**src/rtl/uart_baud_gen_pkg.sv**
```systemverilog
`default_nettype none
// ============================================================================
// Module      : uart_baud_gen_pkg
// Description : Shared widths, constants and helpers for the fractional
//               UART baud-rate generator.
// Revision    : 1.0 - initial release
// ============================================================================
package uart_baud_gen_pkg;

  localparam int BAUD_W     = 13;  // integer divisor / period counter width
  localparam int FRAC_W     = 3;   // fractional divisor width (eighths)
  localparam int OVERSAMPLE = 16;  // oversample ticks per bit
  localparam int TICK_W     = 4;   // width of the oversample tick index

  // Last oversample tick of a bit; the pulse leaving it is the bit-rate pulse.
  localparam logic [TICK_W-1:0] TICK_WRAP = TICK_W'(OVERSAMPLE - 1);

  // Fraction accumulator sum with the carry kept as the top bit.
  typedef logic [FRAC_W:0] frac_sum_t;

  function automatic frac_sum_t frac_add(input logic [FRAC_W-1:0] a,
                                         input logic [FRAC_W-1:0] b);
    return {1'b0, a} + {1'b0, b};
  endfunction

endpackage
`default_nettype wire

```
**src/rtl/uart_baud_gen_if.sv**
```systemverilog
`default_nettype none
// ============================================================================
// Module      : uart_baud_gen_if
// Description : Configuration and enable-pulse bundle between the register
//               wrapper / UART engines (master) and the baud generator (slave).
// Revision    : 1.0 - initial release
// ============================================================================
interface uart_baud_gen_if #(
  parameter int BAUD_W = uart_baud_gen_pkg::BAUD_W
);
  import uart_baud_gen_pkg::*;

  logic                baud_en;
  logic [BAUD_W-1:0]   baud_val;
  logic [FRAC_W-1:0]   baud_val_fraction;
  logic                baud_clock;
  logic                xmit_pulse;
  logic [TICK_W-1:0]   sample_phase;

  modport master (
    output baud_en, baud_val, baud_val_fraction,
    input  baud_clock, xmit_pulse, sample_phase
  );

  modport slave (
    input  baud_en, baud_val, baud_val_fraction,
    output baud_clock, xmit_pulse, sample_phase
  );

endinterface
`default_nettype wire

```
**src/rtl/uart_baud_gen.sv**
```systemverilog
`default_nettype none
// ============================================================================
// Module      : uart_baud_gen
// Description : Fractional baud-rate generator. Emits a one-cycle 16x
//               oversample enable every BAUD_VAL+1 (+1 when stretched) clocks
//               and a bit-rate pulse on every 16th oversample enable.
// Revision    : 1.0 - initial release
// ============================================================================
module uart_baud_gen #(
  parameter bit BAUD_VAL_FRCTN_EN = 1'b0,
  parameter int BAUD_W            = uart_baud_gen_pkg::BAUD_W
) (
  input  logic           clk_i,
  input  logic           rst_i,
  uart_baud_gen_if.slave bus_if
);
  import uart_baud_gen_pkg::*;

  logic [FRAC_W-1:0] frac_eff;

  logic [BAUD_W-1:0] cnt_q, cnt_d;
  logic [BAUD_W-1:0] cfg_val_q, cfg_val_d;
  logic [FRAC_W-1:0] cfg_frac_q, cfg_frac_d;
  logic [FRAC_W-1:0] acc_q, acc_d;
  logic              stretch_q, stretch_d;
  logic [TICK_W-1:0] tick_q, tick_d;
  logic              baud_clk_q, baud_clk_d;
  logic              xmit_q, xmit_d;
  frac_sum_t         acc_sum;
  logic              restart;

  // The fraction can be compiled out; the input is then ignored entirely.
  generate
    if (BAUD_VAL_FRCTN_EN) begin : g_frac_en
      assign frac_eff = bus_if.baud_val_fraction;
    end else begin : g_frac_off
      logic unused_frac;
      assign unused_frac = ^bus_if.baud_val_fraction;
      assign frac_eff    = '0;
    end
  endgenerate

  // Next-state: idle/restart loads, countdown, stretch cycle, or pulse.
  always_comb begin
    cnt_d      = cnt_q;
    cfg_val_d  = cfg_val_q;
    cfg_frac_d = cfg_frac_q;
    acc_d      = acc_q;
    stretch_d  = stretch_q;
    tick_d     = tick_q;
    baud_clk_d = 1'b0;
    xmit_d     = 1'b0;

    acc_sum = frac_add(acc_q, cfg_frac_q);
    restart = (bus_if.baud_val != cfg_val_q) || (frac_eff != cfg_frac_q);

    if (!bus_if.baud_en || restart) begin
      // Same loads as reset so a new period never starts part-way through.
      cnt_d      = bus_if.baud_val;
      cfg_val_d  = bus_if.baud_val;
      cfg_frac_d = frac_eff;
      acc_d      = '0;
      stretch_d  = 1'b0;
      tick_d     = '0;
    end else if (cnt_q != '0) begin
      cnt_d = cnt_q - BAUD_W'(1);
    end else if (stretch_q) begin
      // Extra cycle inserted after a fractional carry; counter parks at 0.
      stretch_d = 1'b0;
    end else begin
      baud_clk_d = 1'b1;
      cnt_d      = cfg_val_q;
      acc_d      = acc_sum[FRAC_W-1:0];
      stretch_d  = acc_sum[FRAC_W];
      tick_d     = tick_q + TICK_W'(1);
      xmit_d     = (tick_q == TICK_WRAP);
    end
  end

  // State and output registers; reset takes priority over any period state.
  always_ff @(posedge clk_i) begin
    if (rst_i) begin
      cnt_q      <= bus_if.baud_val;
      cfg_val_q  <= bus_if.baud_val;
      cfg_frac_q <= frac_eff;
      acc_q      <= '0;
      stretch_q  <= 1'b0;
      tick_q     <= '0;
      baud_clk_q <= 1'b0;
      xmit_q     <= 1'b0;
    end else begin
      cnt_q      <= cnt_d;
      cfg_val_q  <= cfg_val_d;
      cfg_frac_q <= cfg_frac_d;
      acc_q      <= acc_d;
      stretch_q  <= stretch_d;
      tick_q     <= tick_d;
      baud_clk_q <= baud_clk_d;
      xmit_q     <= xmit_d;
    end
  end

  assign bus_if.baud_clock   = baud_clk_q;
  assign bus_if.xmit_pulse   = xmit_q;
  assign bus_if.sample_phase = tick_q;

endmodule
`default_nettype wire

```
**src/flat_wrapper.sv**
```systemverilog
// flat-port wrapper written by rule: the top's interface ports become plain ports
module uart_baud_gen_flat import uart_baud_gen_pkg::*;
#(
  parameter bit BAUD_VAL_FRCTN_EN = 1'b0,
  parameter int BAUD_W            = uart_baud_gen_pkg::BAUD_W
)
  (clk_i, rst_i, bus_if_baud_en, bus_if_baud_val, bus_if_baud_val_fraction, bus_if_baud_clock, bus_if_xmit_pulse, bus_if_sample_phase);
  uart_baud_gen_if #(.BAUD_W(BAUD_W)) bus_if_i ();
  input  logic clk_i;
  input  logic rst_i;
  input wire logic [$bits(bus_if_i.baud_en)-1:0] bus_if_baud_en;
  input wire logic [$bits(bus_if_i.baud_val)-1:0] bus_if_baud_val;
  input wire logic [$bits(bus_if_i.baud_val_fraction)-1:0] bus_if_baud_val_fraction;
  output wire logic [$bits(bus_if_i.baud_clock)-1:0] bus_if_baud_clock;
  output wire logic [$bits(bus_if_i.xmit_pulse)-1:0] bus_if_xmit_pulse;
  output wire logic [$bits(bus_if_i.sample_phase)-1:0] bus_if_sample_phase;
  assign bus_if_i.baud_en = bus_if_baud_en;
  assign bus_if_i.baud_val = bus_if_baud_val;
  assign bus_if_i.baud_val_fraction = bus_if_baud_val_fraction;
  assign bus_if_baud_clock = bus_if_i.baud_clock;
  assign bus_if_xmit_pulse = bus_if_i.xmit_pulse;
  assign bus_if_sample_phase = bus_if_i.sample_phase;
  uart_baud_gen #(.BAUD_VAL_FRCTN_EN(BAUD_VAL_FRCTN_EN), .BAUD_W(BAUD_W)) u_core (.clk_i(clk_i), .rst_i(rst_i), .bus_if(bus_if_i));
endmodule
```
**config.mk**
```make
export PLATFORM = ihp-sg13g2
export DESIGN_NAME = uart_baud_gen_flat
export DESIGN_NICKNAME = d
export VERILOG_FILES = /design/src/rtl/uart_baud_gen_pkg.sv /design/src/rtl/uart_baud_gen_if.sv /design/src/rtl/uart_baud_gen.sv /design/src/flat_wrapper.sv
export SDC_FILE = /design/constraint.sdc
export NUM_CORES = 1
export LEC_CHECK = 0
export ABC_AREA = 1
export BUFFER_PORTS_ARGS = -buffer_cell sg13g2_buf_2
export CORE_UTILIZATION = 50
export DETAILED_ROUTE_END_ITERATION = 7
export PLACE_DENSITY = 0.73
export REMOVE_ABC_BUFFERS = 1
export SLEW_MARGIN = 40
export SYNTH_ARGS = -nofsm -noshare
export SYNTH_HDL_FRONTEND = slang
export SYNTH_SLANG_ARGS = --single-unit
```
**constraint.sdc**
```tcl
create_clock -name clk_i -period 1.3 [get_ports clk_i]
set_input_delay 0.13 -clock clk_i [delete_from_list [all_inputs] [get_ports clk_i]]
set_output_delay 0.13 -clock clk_i [all_outputs]
set_load 0.1 [all_outputs]
```
## Yosys cells after proc, flatten, opt, wreduce, memory -nomap -nowiden

Cells that the tools add are included.

- Reductions and logical operators: 6
- Eq/ne operators: 2
- $add $sub $neg: 2
- Muxes and demuxes: 5

Operators by type and width:

| cell | number |
|---|---|
| $mux W13 | 5 |
| $ne A13 B13 Y1 | 1 |
| $reduce_bool A13 Y1 | 1 |
| $sub A13 B1 Y13 const B | 1 |
| $add A4 B1 Y4 const B | 1 |
| $eq A4 B4 Y1 const B | 1 |
| $reduce_or A3 Y1 | 1 |
| $reduce_bool A2 Y1 | 1 |
| $reduce_or A2 Y1 | 1 |
| $logic_not A1 Y1 | 1 |
| $logic_or A1 B1 Y1 | 1 |

- Output and inout bits: 6
- Logic and storage cells: 20
- Bits in registers: 32
- Input port bits: 19

## Depth between registers and ports, before layout

Gate-level depths: netlist (run 1).

- Word-level depth: 4
- Gate-level depth with buffers: 12
- Gate-level depth less buffers: 11

## Worst setup path before layout (run 1)

OpenSTA, ideal clock, no wires.

- Path type: register -> register
- Start point: reg u_core.cnt_q[0]
- End point: reg u_core.tick_q[1] (netlist: u_core.bus_if.sample_phase[1])
- Required time: 1.171 ns
- Library setup time: 0.129 ns
- Stages on the path, launching flop included: 9
- Setup slack: -0.012 ns
- Period minus slack after synthesis: 1.312 ns
- Data arrival time: 1.184 ns
- Cells stage by stage: dfrbpq_1 > nor2_2 > nand3_1 > nor3_2 > nand3_1 > nor2_2 > buf_8 > a21oi_1 > nor3_2

- Longest elaborated chain between the ends: 1

Ends and longest elaborated chain:

| element | line | RTL |
|---|---|---|
| start, declared | uart_baud_gen.sv:21 | `logic [BAUD_W-1:0] cnt_q, cnt_d;` |
| start signal, assigned | uart_baud_gen.sv:83 | `cnt_q <= bus_if.baud_val;` |
| start signal, assigned | uart_baud_gen.sv:92 | `cnt_q <= cnt_d;` |
| $reduce_bool A13 Y1 | uart_baud_gen.sv:65 | `end else if (cnt_q != '0) begin` |
| end signal, assigned | uart_baud_gen.sv:97 | `tick_q <= tick_d;` |
| end, declared | uart_baud_gen.sv:26 | `logic [TICK_W-1:0] tick_q, tick_d;` |

Every way passes these cells.
A chain may end at the register's enable or synchronous reset.

## Worst setup path in the final report (run 1)

- Start point: reg u_core.cnt_q[0]
- End point: reg u_core.cnt_q[9]

- Longest elaborated chain between the ends: 4
- Elaborated cells on any way between the ends: 5

Ends and longest elaborated chain:

| element | line | RTL |
|---|---|---|
| $sub A13 B1 Y13 / $reduce_bool A13 Y1 (equally long branches) | uart_baud_gen.sv:66, uart_baud_gen.sv:65 |  |
| $mux W13 (*) | uart_baud_gen.sv:65 |  |
| $mux W13 (*) | uart_baud_gen.sv:57 | `if (!bus_if.baud_en \|\| restart) begin` |
| $mux W13 (*) | uart_baud_gen.sv:82 | `if (rst_i) begin` |

Mark *: on every way between the ends. The rest lies on a longest branch, timed or not.

==> results.cfg, run 1 <==
[global_routing]
grt_pass1_vias = 1654
antenna_found_initial = 0
grt_pass1_wl_um = 9210
grt_max_degree = 9
grt_overflow = 0
grtUsageTotal = 0.0617

[finish]
drive_above_1_share = 0.189
n_antenna_cell = 0
area_growth_pct = 24.3
nFillCells = 372
nets = 338

[drt]
num_vias = 1590
drtIter0Drc = 81
wl_um = 5710
antenna_left = 0
dr.pass1.iters = 4
vias_per_cell = 5.02
drcViolationCount = 0
wl_per_cell_um = 18.0

[outcome]
outcome = completed

[synth]
ys_seq_area_frac = 0.471
synthXorXnorAreaFrac = 0.0349
synthSimpleGateAreaFrac = 0.348
synth_cell_types = 24
synth_area_um2 = 3330
synth_cells = 244
muxShareOfSynthArea = 0
synth_compound_area_frac = 0.0572
synth_comb_area_leader = simple AND/OR/NAND/NOR gates
synth_ff_type = dfrbpq_1
syn_area_per_cell_um2 = 13.6
yosys_warnings = 1
ys_ff_latch = 32

[worst_setup_path]
crit_chain = nor2_2 -> nand3_1 -> nor3_2 -> nand3_1 -> buf_2 -> nor2_2 -> buf_1 -> nand2_2 -> nor2_1 -> a21oi_1
critPathMaxFanout = 4
arrival_ns = 1.38
crit_slowest_cell = dfrbpq_2
required_ns = 1.40
start_kind = register
worst-setup-path-type = register to register
endpoint_kind = register
slowest_delay_ns = 0.20

[floorplanning]
io_pins = 25
fp.dieArea_um2 = 13600
start_util = 0.517
die_x_um = 117
die_y_um = 117
taps = 0
coreArea_um2 = 6440
rows = 21

[flow_run]
drv_cap = 0

[power]
vdd_drop_max_uv = 3340
powerDensity_nw_per_um2 = 484
p_leak_nw = 158
power.total_w = 0.00200

[placement]
io_buffer_count = 21
dp_hpwl_um = 4390
gp_congestion = 0.469

[clocking]
clkTransAtPathRegs_ns = 0.04
cts_tree = built
numCtsBuffers = 9
clock_latency_ns = 0.23
clkSinkCount = 32
cts_buffer_depth = 2
ctsRootBufferMaster = buf_4
htreeDepth = 3

[timing]
tns_ns = 0
worstMarginPinSlew_ns = 0.214
hold_violations = 0
fanout_violations = 0
fmax_ghz = 0.784
finalMaxSlewViolations = 0
final.min_clock_period_ns = 1.28
setup_viol = 0
relSlewSlack = 0.914
rsz0062_at_grt = true
post-route-period-util = 0.981
fin_skew_ns = 0.00776

[min_path]
hold_class = primary input to register
[layer usage]
metal / vias up / track usage / routed length [um] / part of all wire
Metal4: 2 / 0 / 87 / 0.015
Metal1: 896 / - / - / -
Metal3: 17 / 0.0995 / 2450 / 0.43
Metal5: - / 0 / 4 / 0.00070
Metal2: 675 / 0.155 / 3160 / 0.55
[registers in the layout (all words and copies together), names as in the netlist]
register and flops:
u_core.bus_if.baud_clock 1, u_core.bus_if.xmit_pulse 1, u_core.bus_if.sample_phase 4, u_core.cnt_q 13
u_core.cfg_val_q 13
[timing repair]
action / in CTS / in global routing
hold buffers: 4 / 6
endpoints found under the setup margin: 0 / 19
hold endpoints to repair: 4 / 6
setup buffers: 0 / 6
resized for setup: 0 / 24
[power by group]
part           total [W]  switching, W  internal, W
clock           0.000481      0.000229     0.000252
combinational   0.000159     0.0000843    0.0000749
sequential       0.00136     0.0000173      0.00134
total            0.00200      0.000330      0.00167
[per-stage QoR]
step | area (um2) | hold WS (ns) | util | setup slack (ns) | std cells
2_1_floorplan | 3420 | 0.162 | - | -0.140 | 259
3_3_place_gp | 3700 | 0.227 | 0.575 | 0.0212 | 292
3_5_place_dp | 3700 | 0.234 | 0.575 | 0.0237 | 292
4_1_cts | 3900 | 0.000878 | 0.606 | 0.00367 | 305
5_1_grt | 4140 | 0.00132 | 0.642 | -0.0819 | 317
6_report | 4140 | 0.0242 | 0.642 | 0.0242 | 317
[cells by family (layout without fill, tap and decap cells)]
group                  Yosys count  in the layout
XOR/XNOR                         8              8
AND/OR/NAND/NOR                138            138
buffers and inverters           44             86
AO/OA/AOI/OAI                   21             21
flip-flops                      32             32
other                            1             32
[layout make-up]
type	count	area, um2	share of cell area
flip-flops and latches	32	1570	0.380
inverters	28	160	0.0386
clock buffers	9	131	0.0316
multi-input cells	167	1520	0.368
repair buffers	49	523	0.126
tie cells	32	232	0.0561
[worst paths after layout]
path / to / cells after the start / slack, ns / from
setup / recovery: u_core.cnt_q[9] / 10 / 0.02 / u_core.cnt_q[0]
hold / removal: u_core.cfg_val_q[12] / 1 / 0.02 / bus_if_baud_val[12]
setup reg to reg: u_core.cnt_q[9] / 10 / 0.02 / u_core.cnt_q[0]
hold reg to reg: u_core.bus_if.xmit_pulse / 2 / 0.31 / u_core.bus_if.sample_phase[3]
[worst max-delay path: cells and delay by family (launching register included)]
| kind | cells | cell delay, ns |
|---|---|---|
| flip-flops | 1 | 0.20 |
| AND/OR/NAND/NOR | 7 | 0.69 |
| AO/OA/AOI/OAI | 1 | 0.04 |
| buffers and inverters | 2 | 0.22 |
[synthesized netlist by cell type, types with 2 or more instances]
library cell  count  area, um2
nand3b_1          3       38.1
nand2b_1         11       99.8
nor2b_1           4       36.3
xor2_1            2       29.0
nor2_1           29        210
nor4_1            4       43.5
nand2_1          53        385
and2_1            2       18.1
o21ai_1          13        118
nor3_1            6       54.4
nand4_1           2       21.8
nor3_2            3       49.0
buf_1            15        109
inv_1            27        147
dfrbpq_1         32       1570
a21oi_1           8       72.6
xnor2_1           6       87.1
nand3_1          16        145
nor2_2            3       32.7
[layout by cell type, fill, tap and decap left out, drive strengths merged]
master / Yosys / routed
nand4: 2 / 2
and2: 2 / 2
nor2: 32 / 32
nand3: 16 / 16
tiehi: 1 / 32
nor4: 4 / 4
nor3: 9 / 9
buf: 16 / 48
nor2b: 4 / 4
xnor2: 6 / 6
nand3b: 3 / 3
inv: 28 / 28
o21ai: 13 / 13
dfrbpq: 32 / 32
a21oi: 8 / 8
nand2: 53 / 53
or2: 1 / 1
nand2b: 12 / 12
dlygate4sd3: 0 / 10
xor2: 2 / 2
(Power assumes the default switching activity.)
==> run 2: changes to the inputs <==
--- a/config.mk
+++ b/config.mk
@@ -10,6 +10,7 @@
 export CORE_UTILIZATION = 50
 export DETAILED_ROUTE_END_ITERATION = 7
 export PLACE_DENSITY = 0.73
+export RECOVER_POWER = 25
 export REMOVE_ABC_BUFFERS = 1
 export SLEW_MARGIN = 40
 export SYNTH_ARGS = -nofsm -noshare
==> results.cfg, run 2 (synthesis results as in run 1) <==
[clocking]
cts_tree = built
clock_latency_ns = 0.23
clkSinkCount = 32
numCtsBuffers = 9
htreeDepth = 3
ctsRootBufferMaster = buf_4
clkTransAtPathRegs_ns = 0.04
cts_buffer_depth = 2

[floorplanning]
coreArea_um2 = 6440
start_util = 0.517
taps = 0
die_x_um = 117
fp.dieArea_um2 = 13600
io_pins = 25
die_y_um = 117
rows = 21

[timing]
hold_violations = 0
worstMarginPinSlew_ns = 0.214
finalMaxSlewViolations = 0
fin_skew_ns = 0.00780
rsz0062_at_grt = true
relSlewSlack = 0.914
post-route-period-util = 0.987
final.min_clock_period_ns = 1.28
setup_viol = 0
fanout_violations = 0
fmax_ghz = 0.780
tns_ns = 0

[global_routing]
grt_overflow = 0
grt_pass1_vias = 1654
grtUsageTotal = 0.0617
antenna_found_initial = 0
grt_max_degree = 9
grt_pass1_wl_um = 9210

[power]
vdd_drop_max_uv = 3680
power_frac_comb = 0.079
clockPowerShare = 0.240
cell_internal_pwr_w = 0.00167
pwr-share-seq = 0.681
p_sw_w = 0.000329
p_leak_nw = 158
swShare = 0.164
powerDensity_nw_per_um2 = 484

[finish]
final_common_cell = nand2_1
n_antenna_cell = 0
final_core_util = 0.641
seq_area_um2 = 1570
multiInputGateArea_um2 = 1520
nets = 338
area_growth_pct = 24.0
nFillCells = 374
instances_no_fill = 317
drive_above_1_share = 0.174
layout_common_cells = 45 x nand2_1, 32 x tiehi, 30 x dfrbpq_1

[outcome]
outcome = completed

[worst_setup_path]
required_ns = 1.40
arrival_ns = 1.39
r2r_slack_ns = 0.02
endpoint_kind = register
worst-setup-path-type = register to register
start_kind = register
critPathMaxFanout = 4

[drt]
drtIter0Drc = 97
wl_um = 5720
num_vias = 1593
antenna_left = 0
vias_per_cell = 5.03
wl_per_cell_um = 18.0
dr.pass1.iters = 4
drcViolationCount = 0

[min_path]
hold_class = primary input to register

[placement]
dp.cells = 292
dp_hpwl_um = 4390
io_buffer_count = 21
gp_congestion = 0.469

[flow_run]
drv_cap = 0
[run 2: cell types whose count changed in the layout (fill, tap and decap cells not counted)]
cell   change
buf_2      -5
buf_1      +5
[run 2: routing by layer]
layer | track usage | vias up | routed length, um
Metal4 | 0 | 2 | 85
Metal3 | 0.0995 | 17 | 2460
Metal1 | - | 897 | -
Metal5 | 0 | - | 4
Metal2 | 0.155 | 677 | 3170
[run 2: stage by stage]
| step | setup WS [ns] | power [W] | cell area (um2) | hold slack, ns |
|---|---|---|---|---|
| CTS | 0.00367 | 0.00200 | 3900 | 0.000878 |
| detailed placement | 0.0237 | 0.00150 | 3700 | 0.234 |
| finish | 0.0173 | 0.00200 | 4130 | 0.0459 |
| global placement | 0.0212 | 0.00150 | 3700 | 0.227 |
| floorplan | -0.140 | 0.00146 | 3420 | 0.162 |
| global route | -0.0819 | 0.00208 | 4130 | 0.0285 |
[run 2: layout make-up]
cell class | count | share of cell area
clock buffers | 9 | 0.0316
inverters | 28 | 0.0387
multi-input cells | 167 | 0.368
flip-flops and latches | 32 | 0.381
tie cells | 32 | 0.0563
repair buffers | 49 | 0.124
[run 2: final timing paths]
| path | startpoint | end | cells past startpoint |
|---|---|---|---|
| setup / recovery | u_core.cnt_q[0] | u_core.bus_if.sample_phase[0] | 10 |
| hold / removal | bus_if_baud_val[12] | u_core.cfg_val_q[12] | 1 |
| setup reg to reg | u_core.cnt_q[0] | u_core.bus_if.sample_phase[0] | 10 |
| hold reg to reg | u_core.bus_if.sample_phase[3] | u_core.bus_if.xmit_pulse | 2 |
[run 2: timing repair]
item	in CTS	in global routing
hold buffers	4	6
hold endpoints to repair	4	6
setup endpoints to repair	0	19
resized for setup	0	24
setup buffers	0	6
[run 2: critical path: stages (launching register included)]
cell and delay (ns):
dfrbpq_2 0.20, nor2_2 0.08, nand3_1 0.12, nor3_2 0.11, nand3_1 0.13, buf_2 0.11, nor2_2 0.10, buf_2 0.13
inv_4 0.04, o21ai_1 0.09, a21oi_1 0.05
[run 2: power by group through the flow]
stage	Combinational, W	Clock, W	Sequential [W]
after global placement	0.000131	0	0.00137
after floorplan	0.0000913	0	0.00137
final	0.000158	0.000480	0.00136
after detailed placement	0.000133	0	0.00137
after global routing	0.000178	0.000543	0.00136
after CTS	0.000140	0.000501	0.00136
==> run 3: changes to the inputs <==
--- a/config.mk
+++ b/config.mk
@@ -7,6 +7,7 @@
 export LEC_CHECK = 0
 export ABC_AREA = 1
 export BUFFER_PORTS_ARGS = -buffer_cell sg13g2_buf_2
+export CORE_ASPECT_RATIO = 1.4
 export CORE_UTILIZATION = 50
 export DETAILED_ROUTE_END_ITERATION = 7
 export PLACE_DENSITY = 0.73
==> results.cfg, run 3 (synthesis results as in run 1) <==
[finish]
n_antenna_cell = 0
layout_common_cells = 49 x nand2_1, 32 x tiehi, 29 x dfrbpq_1
nets = 337
area_growth_pct = 23.1
final_common_cell = nand2_1
final_core_util = 0.632
drive_above_1_share = 0.168
nFillCells = 357
final_area_um2 = 4100

[floorplanning]
die_y_um = 132
die_x_um = 104
start_util = 0.513
coreArea_um2 = 6490
fp.dieArea_um2 = 13700
io_pins = 25
rows = 25
taps = 0

[drt]
wl_um = 5790
num_vias = 1620
drtIter0Drc = 78
wl_per_cell_um = 18.3
metal4_length_um = 341
drcViolationCount = 0
vias_per_cell = 5.13
antenna_left = 0
wl_metal2_um = 3290
dr.pass1.iters = 4
wl_metal3_um = 2150

[timing]
finalMaxSlewViolations = 0
hold_violations = 0
fin_skew_ns = 0.00571
setup_viol = 0
relSlewSlack = 0.915
fanout_violations = 0
fmax_ghz = 0.803
tns_ns = 0
rsz0062_at_grt = true
final.min_clock_period_ns = 1.25
post-route-period-util = 0.958
worstMarginPinSlew_ns = 0.214

[worst_setup_path]
slowest_delay_ns = 0.19
worst-setup-path-type = register to register
required_ns = 1.40
crit_slowest_cell = dfrbpq_2
path_delay_family = simple AND/OR/NAND/NOR gates
worst-r2r-cell-count = 10
crit_buf_inv = 2
start_kind = register
endpoint_kind = register
critPathMaxFanout = 4
crit_start = u_core.cnt_q[1]
r2r_start = u_core.cnt_q[1]
arrival_ns = 1.34
cp.depth = 10
crit_chain = nor2_2 -> nand3_1 -> nor3_2 -> nand3_1 -> buf_1 -> nor2_2 -> buf_1 -> nand2_2 -> nor2_1 -> a21oi_1

[flow_run]
drv_cap = 0

[placement]
dp_hpwl_um = 4460
placed_cell_area_um2 = 3710
io_buffer_count = 21
gp_congestion = 0.467

[global_routing]
grtUsageTotal = 0.0608
antenna_found_initial = 0
grt_pass1_wl_um = 8880
grt_pass1_vias = 1512
grt_max_degree = 9
grt_overflow = 0

[clocking]
ctsRootBufferMaster = buf_4
clock_latency_ns = 0.22
numCtsBuffers = 9
cts_tree = built
clkTransAtPathRegs_ns = 0.04
clkSinkCount = 32
htreeDepth = 3
cts_buffer_depth = 2

[min_path]
hold_class = primary input to register
hold_depth = 1
min_from = bus_if_baud_val[11]

[outcome]
outcome = completed

[power]
powerDensity_nw_per_um2 = 485
p_leak_nw = 167
vdd_drop_max_uv = 3490
[run 3: path summary, 6_finish.rpt]
| kind | to | slack [ns] |
|---|---|---|
| setup / recovery | u_core.cnt_q[8] | 0.05 |
| hold / removal | u_core.cfg_val_q[11] | 0.03 |
| setup reg to reg | u_core.cnt_q[8] | 0.05 |
| hold reg to reg | u_core.bus_if.xmit_pulse | 0.30 |
[run 3: report_power, final]
group	switching (W)	internal, W
registers	0.0000166	0.00135
clock network	0.000215	0.000252
logic	0.0000862	0.0000720
total	0.000318	0.00167
[run 3: final cells by class]
type / instances / area [um2] / area share
Multi-Input combinational cell: 167 / 1500 / 0.367
Timing Repair Buffer: 48 / 497 / 0.121
Tie cell: 32 / 232 / 0.0567
Sequential cell: 32 / 1570 / 0.384
Inverter: 28 / 160 / 0.0390
Clock buffer: 9 / 131 / 0.0319
[run 3: per-stage QoR]
| step | total power (W) | setup WS, ns | hold slack (ns) | std cells |
|---|---|---|---|---|
| finish | 0.00199 | 0.0550 | 0.0311 | 316 |
| floorplan | 0.00146 | -0.140 | 0.162 | 259 |
| global placement | 0.00150 | 0.0389 | 0.228 | 290 |
| global route | 0.00207 | -0.0283 | 0.0117 | 316 |
| CTS | 0.00199 | 0.0101 | 0.000644 | 303 |
| detailed placement | 0.00151 | -0.00212 | 0.231 | 290 |
[run 3: per-layer routing]
layer | vias up | global-route usage | share of wire
Metal2 | 661 | 0.169 | 0.57
Metal3 | 57 | 0.0847 | 0.37
Metal5 | - | 0 | 0
Metal4 | 0 | 0 | 0.059
Metal1 | 902 | - | -
[run 3: timing repair]
item                                    4_1_cts  5_1_grt
pin swaps                                     1       11
endpoints found under the setup margin        1       18
hold buffers                                  3        5
hold endpoints to repair                      3        5
resized for setup                             0       19
setup buffers                                 1        8
